### config.mk
export PLATFORM = asap7
export DESIGN_NAME = ps2_kb_fifo
export DESIGN_NICKNAME = d
export VERILOG_FILES = /design/src/rtl/ps2_kb_fifo.sv
export SDC_FILE = /design/constraint.sdc
export NUM_CORES = 1
export LEC_CHECK = 0
export ABC_CLOCK_PERIOD_IN_PS = 990
export BUFFER_PORTS_ARGS = -buffer_cell BUFx4_ASAP7_75t_R
export CAP_MARGIN = 20
export CORE_ASPECT_RATIO = 1.75
export CORE_UTILIZATION = 60
export CORNER = TC
export CTS_CLUSTER_SIZE = 16
export DETAILED_ROUTE_END_ITERATION = 10
export GPL_ROUTABILITY_DRIVEN = 0
export GPL_TIMING_DRIVEN = 0
export PLACE_DENSITY_LB_ADDON = 0.15
export SLEW_MARGIN = 20
export SYNTH_ARGS = -nofsm -noshare
export SYNTH_HDL_FRONTEND = slang
export SYNTH_SLANG_ARGS = --single-unit
### constraint.sdc
# times in ps, capacitances in fF
create_clock -name i_clk -period 990 [get_ports i_clk]
set_clock_uncertainty 10 [all_clocks]
set_input_delay 198 -clock i_clk [delete_from_list [all_inputs] [get_ports i_clk]]
set_output_delay 198 -clock i_clk [all_outputs]
set_load 5 [all_outputs]
### src/rtl/ps2_kb_fifo.sv
`default_nettype none
// ============================================================================
// Module      : ps2_kb_fifo
// Description : PS/2 keyboard receiver with prefix folding and a
//               first-word-fall-through event FIFO.
//               The raw SCLK/SDATA pins are synchronised. Each frame is
//               framed and validated. E0/F0 prefixes are folded into the
//               next scan code. Key events queue behind a VALID/READY
//               handshake.
// Config      : define PS2_PARITY_EN to also reject frames with bad odd
//               parity. Without it, the parity bit is shifted but ignored.
// Parameters  : DEPTH        FIFO entries (power of two, >= 2)
//               SYNC_STAGES  synchroniser flops on SCLK/SDATA (>= 2)
//               TIMEOUT_CYC  idle clk cycles that abort a partial frame
// Ports       : i_clk        system clock, rising edge
//               i_arst_l     asynchronous active-low reset
//               i_sclk       raw PS/2 clock pin
//               i_sdata      raw PS/2 data pin
//               i_ready      consumer takes the head entry this cycle
//               o_valid      FIFO non-empty
//               o_keycode    head entry scan code
//               o_keyup      head entry is a break code
//               o_ext        head entry is an extended code
//               o_count      entries held
//               o_overflow   sticky: an event was dropped while full
//               o_frame_err  one-cycle pulse: a frame was rejected
// Revision    : 1.0  initial release
// ============================================================================
module ps2_kb_fifo #(
  parameter int DEPTH       = 8,
  parameter int SYNC_STAGES = 2,
  parameter int TIMEOUT_CYC = 100000
) (
  input  logic                       i_clk,
  input  logic                       i_arst_l,
  input  logic                       i_sclk,
  input  logic                       i_sdata,
  input  logic                       i_ready,
  output logic                       o_valid,
  output logic [7:0]                 o_keycode,
  output logic                       o_keyup,
  output logic                       o_ext,
  output logic [$clog2(DEPTH+1)-1:0] o_count,
  output logic                       o_overflow,
  output logic                       o_frame_err
);

  localparam int CW = $clog2(DEPTH + 1);
  localparam int PW = $clog2(DEPTH);
  localparam int TW = $clog2(TIMEOUT_CYC + 1);
  localparam logic [CW-1:0] C_FULL = CW'(DEPTH);
  localparam logic [TW-1:0] C_TMAX = TW'(TIMEOUT_CYC - 1);
  localparam logic [7:0]    C_EXT  = 8'hE0;
  localparam logic [7:0]    C_BRK  = 8'hF0;

  // --------------------------------------------------------------------------
  // Pin synchronisers. These reset to the idle-high bus level so that
  // releasing reset cannot create a false falling edge.
  // --------------------------------------------------------------------------
  logic [SYNC_STAGES-1:0] r_sclk_sync;
  logic [SYNC_STAGES-1:0] r_sdata_sync;
  logic                   r_sclk_prev;
  logic                   w_sclk_s;
  logic                   w_sdata_s;
  logic                   w_fall;

  always_ff @(posedge i_clk or negedge i_arst_l) begin
    if (!i_arst_l) begin
      r_sclk_sync  <= '1;
      r_sdata_sync <= '1;
      r_sclk_prev  <= 1'b1;
    end else begin
      r_sclk_sync  <= {r_sclk_sync[SYNC_STAGES-2:0], i_sclk};
      r_sdata_sync <= {r_sdata_sync[SYNC_STAGES-2:0], i_sdata};
      r_sclk_prev  <= w_sclk_s;
    end
  end

  assign w_sclk_s  = r_sclk_sync[SYNC_STAGES-1];
  assign w_sdata_s = r_sdata_sync[SYNC_STAGES-1];
  assign w_fall    = r_sclk_prev & ~w_sclk_s;

  // --------------------------------------------------------------------------
  // Frame receiver FSM
  // --------------------------------------------------------------------------
  typedef enum logic [1:0] {
    S_IDLE  = 2'd0,
    S_SHIFT = 2'd1,
    S_CHECK = 2'd2
  } state_t;

  state_t          r_state;
  logic [3:0]      r_bitcnt;
  logic [9:0]      r_shift;   // {stop, parity, data[7:0]} after the last shift
  logic [TW-1:0]   r_tcnt;
  logic            r_frame_err;
  logic            r_ext_f;
  logic            r_brk_f;
  logic            w_frame_ok;
  logic            w_prefix;
  logic            w_push;
  logic [9:0]      w_entry;

`ifdef PS2_PARITY_EN
  assign w_frame_ok = r_shift[9] & (^r_shift[8:0]);
`else
  assign w_frame_ok = r_shift[9];
  logic w_unused_par;
  assign w_unused_par = r_shift[8];
`endif

  assign w_prefix = (r_shift[7:0] == C_EXT) | (r_shift[7:0] == C_BRK);
  assign w_push   = (r_state == S_CHECK) & w_frame_ok & ~w_prefix;
  assign w_entry  = {r_ext_f, r_brk_f, r_shift[7:0]};

  always_ff @(posedge i_clk or negedge i_arst_l) begin
    if (!i_arst_l) begin
      r_state     <= S_IDLE;
      r_bitcnt    <= 4'd0;
      r_shift     <= 10'd0;
      r_tcnt      <= '0;
      r_frame_err <= 1'b0;
      r_ext_f     <= 1'b0;
      r_brk_f     <= 1'b0;
    end else begin
      r_frame_err <= 1'b0;
      case (r_state)
        S_IDLE: begin
          r_tcnt <= '0;
          // A high data sample on a fall is a glitch, not a start bit.
          if (w_fall && !w_sdata_s) begin
            r_state  <= S_SHIFT;
            r_bitcnt <= 4'd0;
          end
        end
        S_SHIFT: begin
          if (w_fall) begin
            r_shift <= {w_sdata_s, r_shift[9:1]};
            r_tcnt  <= '0;
            if (r_bitcnt == 4'd9) begin
              r_state <= S_CHECK;
            end else begin
              r_bitcnt <= r_bitcnt + 4'd1;
            end
          end else if (r_tcnt == C_TMAX) begin
            r_state     <= S_IDLE;
            r_tcnt      <= '0;
            r_frame_err <= 1'b1;
            r_ext_f     <= 1'b0;
            r_brk_f     <= 1'b0;
          end else begin
            r_tcnt <= r_tcnt + TW'(1);
          end
        end
        S_CHECK: begin
          r_state <= S_IDLE;
          if (!w_frame_ok) begin
            r_frame_err <= 1'b1;
            r_ext_f     <= 1'b0;
            r_brk_f     <= 1'b0;
          end else if (r_shift[7:0] == C_EXT) begin
            r_ext_f <= 1'b1;
          end else if (r_shift[7:0] == C_BRK) begin
            r_brk_f <= 1'b1;
          end else begin
            // Prefixes are consumed even if the FIFO drops this event.
            r_ext_f <= 1'b0;
            r_brk_f <= 1'b0;
          end
        end
        default: r_state <= S_IDLE;
      endcase
    end
  end

  // --------------------------------------------------------------------------
  // First-word-fall-through FIFO
  // --------------------------------------------------------------------------
  logic [9:0]    r_mem [DEPTH];
  logic [PW-1:0] r_wptr;
  logic [PW-1:0] r_rptr;
  logic [CW-1:0] r_count;
  logic          r_overflow;
  logic          w_valid;
  logic          w_pop;
  logic          w_full;
  logic          w_wr;
  logic [9:0]    w_head;

  assign w_valid = (r_count != '0);
  assign w_pop   = w_valid & i_ready;
  assign w_full  = (r_count == C_FULL);
  // A pop in the same cycle frees the slot, so a push at full still succeeds.
  assign w_wr    = w_push & (~w_full | w_pop);

  always_ff @(posedge i_clk) begin
    if (w_wr) begin
      r_mem[r_wptr] <= w_entry;
    end
  end

  always_ff @(posedge i_clk or negedge i_arst_l) begin
    if (!i_arst_l) begin
      r_wptr     <= '0;
      r_rptr     <= '0;
      r_count    <= '0;
      r_overflow <= 1'b0;
    end else begin
      if (w_wr) begin
        r_wptr <= r_wptr + PW'(1);
      end
      if (w_pop) begin
        r_rptr <= r_rptr + PW'(1);
      end
      if (w_wr && !w_pop) begin
        r_count <= r_count + CW'(1);
      end else if (!w_wr && w_pop) begin
        r_count <= r_count - CW'(1);
      end
      if (w_push && w_full && !w_pop) begin
        r_overflow <= 1'b1;
      end
    end
  end

  // The head is masked while empty so that the outputs read zero after reset.
  assign w_head      = r_mem[r_rptr];
  assign o_valid     = w_valid;
  assign o_keycode   = w_valid ? w_head[7:0] : 8'd0;
  assign o_keyup     = w_valid & w_head[8];
  assign o_ext       = w_valid & w_head[9];
  assign o_count     = r_count;
  assign o_overflow  = r_overflow;
  assign o_frame_err = r_frame_err;

endmodule
`default_nettype wire

### asap7_excerpts/config.mk
# Excerpt of asap7/config.mk
# The design's config.mk overrides what is set with ?=.
export DONT_USE_CELLS          = *x1p*_ASAP7* *xp*_ASAP7*
export DONT_USE_CELLS          += SDF* ICG*
export IO_PLACER_H             ?= M4
export IO_PLACER_V             ?= M5
export PLACE_DENSITY ?= 0.60
export MIN_ROUTING_LAYER       ?= M2
export MIN_CLK_ROUTING_LAYER   ?= M4
export MAX_ROUTING_LAYER       ?= M7
### asap7_excerpts/tech.lef
# Excerpt of asap7/lef/asap7_tech_1x_201209.lef
LAYER M2
  TYPE ROUTING ;
  DIRECTION HORIZONTAL ;
  WIDTH 0.018 ;
  PITCH 0.045 0.036 ;
END M2
LAYER M3
  TYPE ROUTING ;
  DIRECTION VERTICAL ;
  PITCH 0.036 ;
  WIDTH 0.018 ;
END M3
LAYER M4
  TYPE ROUTING ;
  DIRECTION HORIZONTAL ;
  PITCH 0.048 ;
  WIDTH 0.024 ;
END M4
LAYER M5
  TYPE ROUTING ;
  DIRECTION VERTICAL ;
  PITCH 0.048 ;
  WIDTH 0.024 ;
END M5
LAYER M6
  TYPE ROUTING ;
  DIRECTION HORIZONTAL ;
  PITCH 0.064 ;
  WIDTH 0.032 ;
END M6
LAYER M7
  TYPE ROUTING ;
  DIRECTION VERTICAL ;
  PITCH 0.064 ;
  WIDTH 0.032 ;
  TYPE ROUTING ;
  DIRECTION VERTICAL ;
END M7
# Excerpt of asap7/lef/asap7sc7p5t_28_R_1x_220121a.lef
SITE asap7sc7p5t
  CLASS CORE ;
  SIZE 0.054 BY 0.270 ;
END asap7sc7p5t
### asap7_excerpts/setRC.tcl
# Excerpt of asap7/setRC.tcl
# kohm/um and fF/um, for estimates until the routed wires are extracted.
set_layer_rc -layer M2 -resistance 4.62311E-02 -capacitance 1.84542E-01
set_layer_rc -layer M3 -resistance 3.63251E-02 -capacitance 1.53955E-01
set_layer_rc -layer M4 -resistance 2.03083E-02 -capacitance 1.89434E-01
set_layer_rc -layer M5 -resistance 1.93005E-02 -capacitance 1.71593E-01
set_layer_rc -layer M6 -resistance 1.18619E-02 -capacitance 1.76146E-01
set_layer_rc -layer M7 -resistance 1.25311E-02 -capacitance 1.47030E-01
set_wire_rc -signal -resistance 3.23151E-02 -capacitance 1.73323E-01
set_wire_rc -clock -resistance 5.13971E-02 -capacitance 1.44549E-01
### asap7_excerpts/cells.lib
/* Parts of the Liberty data used for synthesis and timing (excerpt, values as in the source).
   Cells: for some kinds of gate, the type with the most instances after synthesis. Some cells of
   the worst setup path after layout are included. Some of that path's arcs have their delay table,
   with only the index points near the path's slews and loads. Of an arc's conditions, only those
   that set its delay on the path are kept. Units and nominal conditions, the same in each file, are
   given once. Everything else is left out. */
/* asap7/lib/NLDM/asap7sc7p5t_INVBUF_RVT_TT_nldm_220122.lib.gz */
library (asap7sc7p5t_INVBUF_RVT_TT_nldm_211120) {
  delay_model : table_lookup;
  capacitive_load_unit (1,ff);
  leakage_power_unit : "1pW";
  time_unit : "1ps";
  voltage_unit : "1V";
  input_threshold_pct_fall : 50;
  input_threshold_pct_rise : 50;
  nom_temperature : 25;
  nom_voltage : 0.7;
  output_threshold_pct_fall : 50;
  output_threshold_pct_rise : 50;
  slew_lower_threshold_pct_fall : 10;
  slew_lower_threshold_pct_rise : 10;
  slew_upper_threshold_pct_fall : 90;
  slew_upper_threshold_pct_rise : 90;
  operating_conditions (PVT_0P7V_25C) {
    process : 1;
    temperature : 25;
    voltage : 0.7;
  }
  lu_table_template (delay_template_7x7_x1) {
    variable_1 : input_net_transition;
    variable_2 : total_output_net_capacitance;
  }
  cell (BUFx4_ASAP7_75t_R) {
    area : 0.10206;
    pin (Y) {
      direction : output;
      function : "A";
      max_capacitance : 184.32;
      timing () {
        related_pin : "A";
        timing_sense : positive_unate;
        timing_type : combinational;
        cell_fall (delay_template_7x7_x1) {
          index_1 ("5, 10");
          index_2 ("2.88, 5.76");
          values ( \
            "26.2343, 29.8807", \
            "27.8941, 31.5193" \
          );
        }
      }
    }
    pin (A) {
      direction : input;
      capacitance : 0.538751;
    }
  }
  cell (INVx1_ASAP7_75t_R) {
    area : 0.04374;
    leakage_power () {
      value : 51.1588;
    }
    pin (Y) {
      direction : output;
      function : "!A";
      max_capacitance : 46.08;
    }
    pin (A) {
      direction : input;
      capacitance : 0.619928;
    }
  }
}
/* asap7/lib/NLDM/asap7sc7p5t_OA_RVT_TT_nldm_211120.lib.gz */
library (asap7sc7p5t_OA_RVT_TT_nldm_211120) {
  lu_table_template (delay_template_7x7_x1) {
    variable_1 : input_net_transition;
    variable_2 : total_output_net_capacitance;
  }
  cell (OA211x2_ASAP7_75t_R) {
    area : 0.11664;
    pin (Y) {
      direction : output;
      function : "(A1 * B * C) + (A2 * B * C)";
      max_capacitance : 92.16;
      timing () {
        related_pin : "C";
        timing_sense : positive_unate;
        timing_type : combinational;
        when : "(A1 * A2 * B)";
        cell_fall (delay_template_7x7_x1) {
          index_1 ("10, 20, 40");
          index_2 ("1.44, 2.88");
          values ( \
            "38.6479, 42.7264", \
            "42.104, 46.1781", \
            "49.774, 53.8421" \
          );
        }
      }
    }
    pin (A1) {
      direction : input;
      capacitance : 0.488092;
    }
    pin (A2) {
      direction : input;
      capacitance : 0.516908;
    }
    pin (B) {
      direction : input;
      capacitance : 0.393812;
    }
    pin (C) {
      direction : input;
      capacitance : 0.404454;
    }
  }
}
/* asap7/lib/NLDM/asap7sc7p5t_SEQ_RVT_TT_nldm_220123.lib */
library (asap7sc7p5t_SEQ_RVT_TT_nldm_220123) {
  lu_table_template (delay_template_7x7) {
    variable_1 : input_net_transition;
    variable_2 : total_output_net_capacitance;
  }
  cell (DFFASRHQNx1_ASAP7_75t_R) {
    area : 0.37908;
    pin (QN) {
      direction : output;
      function : "IQN";
      max_capacitance : 46.08;
      timing () {
        related_pin : "CLK";
        timing_sense : non_unate;
        timing_type : rising_edge;
        cell_rise (delay_template_7x7) {
          index_1 ("10, 20, 40");
          index_2 ("0.72, 1.44, 2.88");
          values ( \
            "53.0107, 58.1956, 66.7304", \
            "56.3661, 61.5683, 70.0939", \
            "61.9452, 67.1315, 75.668" \
          );
        }
      }
    }
    pin (CLK) {
      direction : input;
      capacitance : 0.462899;
    }
    pin (D) {
      direction : input;
      capacitance : 0.561679;
    }
    pin (RESETN) {
      direction : input;
      capacitance : 0.73979;
    }
    pin (SETN) {
      direction : input;
      capacitance : 1.07945;
    }
    ff (IQN,IQNN) {
      clear : "!SETN";
      clocked_on : "CLK";
      next_state : "!D";
      preset : "!RESETN";
    }
  }
  cell (DFFHQNx1_ASAP7_75t_R) {
    area : 0.2916;
    leakage_power () {
      value : 229.737;
    }
    pin (QN) {
      direction : output;
      function : "IQN";
      max_capacitance : 46.08;
    }
    pin (CLK) {
      direction : input;
      capacitance : 0.474736;
    }
    pin (D) {
      direction : input;
      capacitance : 0.558822;
    }
    ff (IQN,IQNN) {
      clocked_on : "CLK";
      next_state : "!D";
    }
  }
}
/* asap7/lib/NLDM/asap7sc7p5t_SIMPLE_RVT_TT_nldm_211120.lib.gz */
library (asap7sc7p5t_SIMPLE_RVT_TT_nldm_211120) {
  lu_table_template (delay_template_7x7_x1) {
    variable_1 : input_net_transition;
    variable_2 : total_output_net_capacitance;
  }
  cell (AND2x2_ASAP7_75t_R) {
    area : 0.08748;
    leakage_power () {
      value : 149.786;
    }
    pin (Y) {
      direction : output;
      function : "(A * B)";
      max_capacitance : 92.16;
    }
    pin (A) {
      direction : input;
      capacitance : 0.483326;
    }
    pin (B) {
      direction : input;
      capacitance : 0.526322;
    }
  }
  cell (NAND2x1_ASAP7_75t_R) {
    area : 0.08748;
    leakage_power () {
      value : 91.2355;
    }
    pin (Y) {
      direction : output;
      function : "(!A) + (!B)";
      max_capacitance : 46.08;
      timing () {
        related_pin : "B";
        timing_sense : negative_unate;
        timing_type : combinational;
        cell_fall (delay_template_7x7_x1) {
          index_1 ("40, 80, 160");
          index_2 ("0.72, 1.44");
          values ( \
            "12.9037, 16.8992", \
            "15.9811, 21.3879", \
            "19.2702, 26.6206" \
          );
        }
      }
    }
    pin (A) {
      direction : input;
      capacitance : 0.990183;
    }
    pin (B) {
      direction : input;
      capacitance : 0.990331;
    }
  }
}
* The excerpt's cells in the synthesized netlist
** Cells by type
- DFFHQNx1 :: number 80, area 23.328 µm²
- INVx1 :: number 79, area 3.455 µm²
- NAND2x1 :: number 72, area 6.299 µm²
- AND2x2 :: number 70, area 6.124 µm²
- DFFASRHQNx1 :: number 52, area 19.712 µm²
- OA211x2 :: number 46, area 5.365 µm²
- types not in the excerpt (28) :: number 304, area 30.705 µm²
- all cells :: number 703, area 94.989 µm²

* Worst setup path after layout, arc by arc
With extracted wires. A load is pins plus wire; the timer also models wire resistance, so a delay can differ from the table's value at that load.
** Start of the path
- Path kind :: register to output
- Launch clock arrival :: 83.4 ps
** Arc by arc
- DFFASRHQNx1 :: pins CLK -> QN, edge in and out rise -> rise, input wire delay 0.0 ps, input slew 15.0 ps, fanout 2, load 1.18 fF, cell delay 57.9 ps
- BUFx2 :: pins A -> Y, edge in and out rise -> rise, input wire delay 0.1 ps, input slew 23.5 ps, fanout 10, load 8.56 fF, cell delay 37.5 ps
- BUFx2 :: pins A -> Y, edge in and out rise -> rise, input wire delay 1.7 ps, input slew 43.6 ps, fanout 10, load 13.39 fF, cell delay 52.1 ps
- NAND2x1 :: pins B -> Y, edge in and out rise -> fall, input wire delay 1.6 ps, input slew 66.1 ps, fanout 1, load 0.65 fF, cell delay 14.4 ps
- OA211x2 :: pins C -> Y, edge in and out fall -> fall, input wire delay 0.1 ps, input slew 17.7 ps, fanout 1, load 1.15 fF, cell delay 40.5 ps
- OR3x1 :: pins C -> Y, edge in and out fall -> fall, input wire delay 0.2 ps, input slew 14.3 ps, fanout 1, load 1.20 fF, cell delay 32.3 ps
- AND3x1 :: pins B -> Y, edge in and out fall -> fall, input wire delay 0.2 ps, input slew 15.6 ps, fanout 1, load 0.57 fF, cell delay 17.7 ps
- BUFx4 :: pins A -> Y, edge in and out fall -> fall, input wire delay 0.0 ps, input slew 7.7 ps, fanout 1, load 5.15 fF, cell delay 29.8 ps
** End of the path
- Arrival :: 369.9 ps
- Data required time :: 782.0 ps
- Path slack :: 412.1 ps

==> metrics.md <==
| Metric | Value |
|---|---|
| Post-layout net count | `800` |
| Post-Syn Instances | `between 700 and 800` |
| Via density | `6.95` |
| Multi-input gate area | `44.9 um2` |
| FILL cells | `793` |
| Largest cells by area after synthesis | `DFFHQNx1 25%, DFFASRHQNx1 21%, AOI21x1 7.7%, NAND2x1 6.6%, AND2x2 6.4%` |
| Share of cells above drive strength 1 | `34.2%` |
| Routed M3 length | `1220 um` |
| CTS root buf | `BUFx4` |
| WL M4 | `about 130 um` |
| Rows | `61` |
| First-pass GRT wire length | `3110 um` |
| WS Path Type | `reg -> out` |
| Top cell type's share of synthesized area | `24.6%` |
| Core Area | `~160 um2` |
| I/O pins | `22` |
| Area grow syn2layout | `14.7%` |
| Leakage | `95.4 nW` |
| Wire per inst | `2.13 um` |
| Hold Path End | `r_sdata_sync[1]` |
| Post-CTS setup buffers | `0` |
| Slew HR | `approximately half` |
| WP buf/inv | `3` |
| Reg2reg setup slack | `597 ps` |
| Avg Cell Area, Syn | `0.135 um2` |
| Tightest Hold Check Type | `reg -> reg` |
| Critical path endpoint category | `output pin` |
| Design area | `approximately 110 um2` |
| Detailed Route WL | `1980 um` |
| CP peak stage delay | `58 ps` |
| Leading area contributor after synthesis | `DFFHQNx1` |
| Vias in the first global route | `6220` |
| Synth cell types | `34` |
| Worst-Skew Late Latency | `around 85 ps` |
| Worst-Margin Slew | `between 150 and 200 ps` |
| Async SR Flop Fraction | `39.4%` |
| Final setup violating endpoints | `0` |
| Largest net degree at the start of global routing | `53` |
| Final min period | `578 ps` |
| Crit-path slowest cell | `DFFASRHQNx1` |
| Crit-path cells | `BUFx2 > BUFx2 > NAND2x1 > OA211x2 > OR3x1 > AND3x1 > BUFx4` |
| Post-CTS Hold Buffers | `0` |
| Hold Crit Depth | `1` |
| Clk slew on worst S/H paths | `approximately 15 ps` |
| Synthesized cell area | `between 90 and 100 um2` |
| Max Fanout on Critical Path | `10` |
| R2r worst-path depth | `9` |
| DRC marker count from the first detailed-route iteration | `roughly 130` |
| Max-Cap Viols | `0` |
| Clock sinks | `132` |
| Seq/Total Area, Yosys | `45.3%` |
| Origin of the worst min-delay path | `r_sdata_sync[0]` |
| Setup TNS Final | `0 ps` |
| Final global-route overflow total | `0` |
| Crit path top cell by count | `BUFx2` |
| Wl on M2 | `564 um` |
| Starting Density | `61.0%` |
| Die area | `215 um2` |
| Data arrival, critical path | `approximately 370 ps` |
| Crit path max-delay family | `buffers and inverters` |
| H-tree depth | `4` |
| Type of origin of the critical path | `flip-flop` |
| RR Endpoint | `o_count[2]` |
| HPWL after DPL | `1480 um` |
| TritonCTS clock tree | `done` |
| GR Util All Layers | `11.5%` |
| Die Width | `11.5 um` |
| Via count | `approximately 6500` |
| DRT Pass-1 Iters | `3` |
| Placed Instance Area | `roughly 100 um2` |
| # resized after CTS | `0` |
| Number of port buffers | `21` |
| Power Density | `5230 nW/um2` |
| Outcome | `finished clean` |
| FF+latch count, synth | `132` |
| Hold WS | `roughly 43 ps` |
| Ant diodes | `0` |
| Final Max Tran Viols | `0` |
| Num CTS Buffers | `17` |
| Die H | `18.6 um` |
| Start of the worst register-to-register path | `r_shift[0]` |
| Unrepaired setup endpoints after global routing | `no` |
| DRC violations left | `0` |
| Buffer depth of the longest clock path | `2` |
| CP startpoint | `r_rptr[0]` |
| Reg area | `roughly 43 um2` |
| Top_reg_cell synth | `DFFHQNx1` |
| Most frequent cells in the layout | `80 x INVx1, 80 x DFFHQNx1, 72 x NAND2x1` |
| DP Cell Count | `897` |
| YS warnings | `1` |
| Max VDD drop | `between 2000 and 3000 uV` |
| Non-filler cells in the finished layout | `929` |
| DRT antenna net count | `0` |
| Final Cycle Share | `between 50 and 60%` |
| Req. time, crit path | `between 700 and 800 ps` |
| Fmax | `1730 MHz` |
| Final hold vios | `0` |
## worst max-delay path by stage
stage	end	slack [ps]	depth (start not counted)
after floorplan	o_count[2]	516	9
after global placement	o_count[2]	463	10
final	o_keycode[3]	412	7
after global routing	o_keycode[1]	400	7
after CTS	o_keycode[5]	412	7
after detailed placement	o_count[2]	461	10
## per-layer routing
metal	track usage, %	up-vias	share of wire, %
M1	-	2481	-
M2	20.0	3589	29
M3	29.4	345	62
M4	2.27	46	6.5
M5	3.43	0	3.0
M6	0	0	0
M7	0	-	0
## kinds of logic after synthesis
| family | after synthesis | share of synthesized area [%] |
|---|---|---|
| adders and majority gates | 1 | 0.215 |
| xor gates and xnor gates | 10 | 1.69 |
| buffers and inverters | 126 | 7.41 |
| and+or+nand+nor | 261 | 25.1 |
| other | 1 | 0.0460 |
| AOI/OAI and AO/OA | 172 | 20.2 |
| DFF | 132 | 45.3 |
## sequential cells by signal, summed over array words and instances, names as in the netlist
name	cells
r_shift	10
o_overflow	1
r_brk_f	1
r_ext_f	1
r_sdata_sync	2
o_frame_err	1
r_mem	80
r_sclk_sync	2
r_tcnt	17
o_count	4
r_wptr	3
r_rptr	3
r_sclk_prev	1
r_bitcnt	4
r_state	2
## synthesized netlist by cell type, types with 2 or more instances
master	number
XOR2x2	2
OR4x1	10
OR3x1	32
OR5x1	11
XNOR2x2	8
OA21x2	32
AOI21x1	63
INVx1	79
DFFHQNx1	80
AND2x2	70
AO21x1	17
OR2x2	12
DFFASRHQNx1	52
BUFx3	3
NAND2x1	72
AND3x1	24
OA211x2	46
AND4x1	10
NOR2x1	11
OAI21x1	10
NOR2x2	5
BUFx2	42
## per-stage QoR
step / power [mW] / utilization (%) / worst slack [ps]
finish: 0.570 / 70.0 / 412
global route: 0.583 / 70.0 / 400
CTS: 0.570 / 70.0 / 412
detailed placement: 0.394 / 66.1 / 461
global placement: 0.391 / 66.1 / 463
floorplan: 0.342 / - / 516
## power by group
part           internal, mW  switching, mW
clock                 0.108         0.0715
combinational        0.0896          0.126
sequential            0.163         0.0115
## layout make-up
type | count | share of cell area [%]
clock buffers | 21 | 4.36
flip-flops and latches | 132 | 39.5
repair buffers | 21 | 1.97
multi-input cells | 444 | 41.2
inverters | 79 | 3.17
well taps | 122 | 3.27
clock inverters | 11 | 1.14
plain buffers | 47 | 3.29
tie cells | 52 | 2.09
Note: power is estimated with default switching activity, not from simulation.
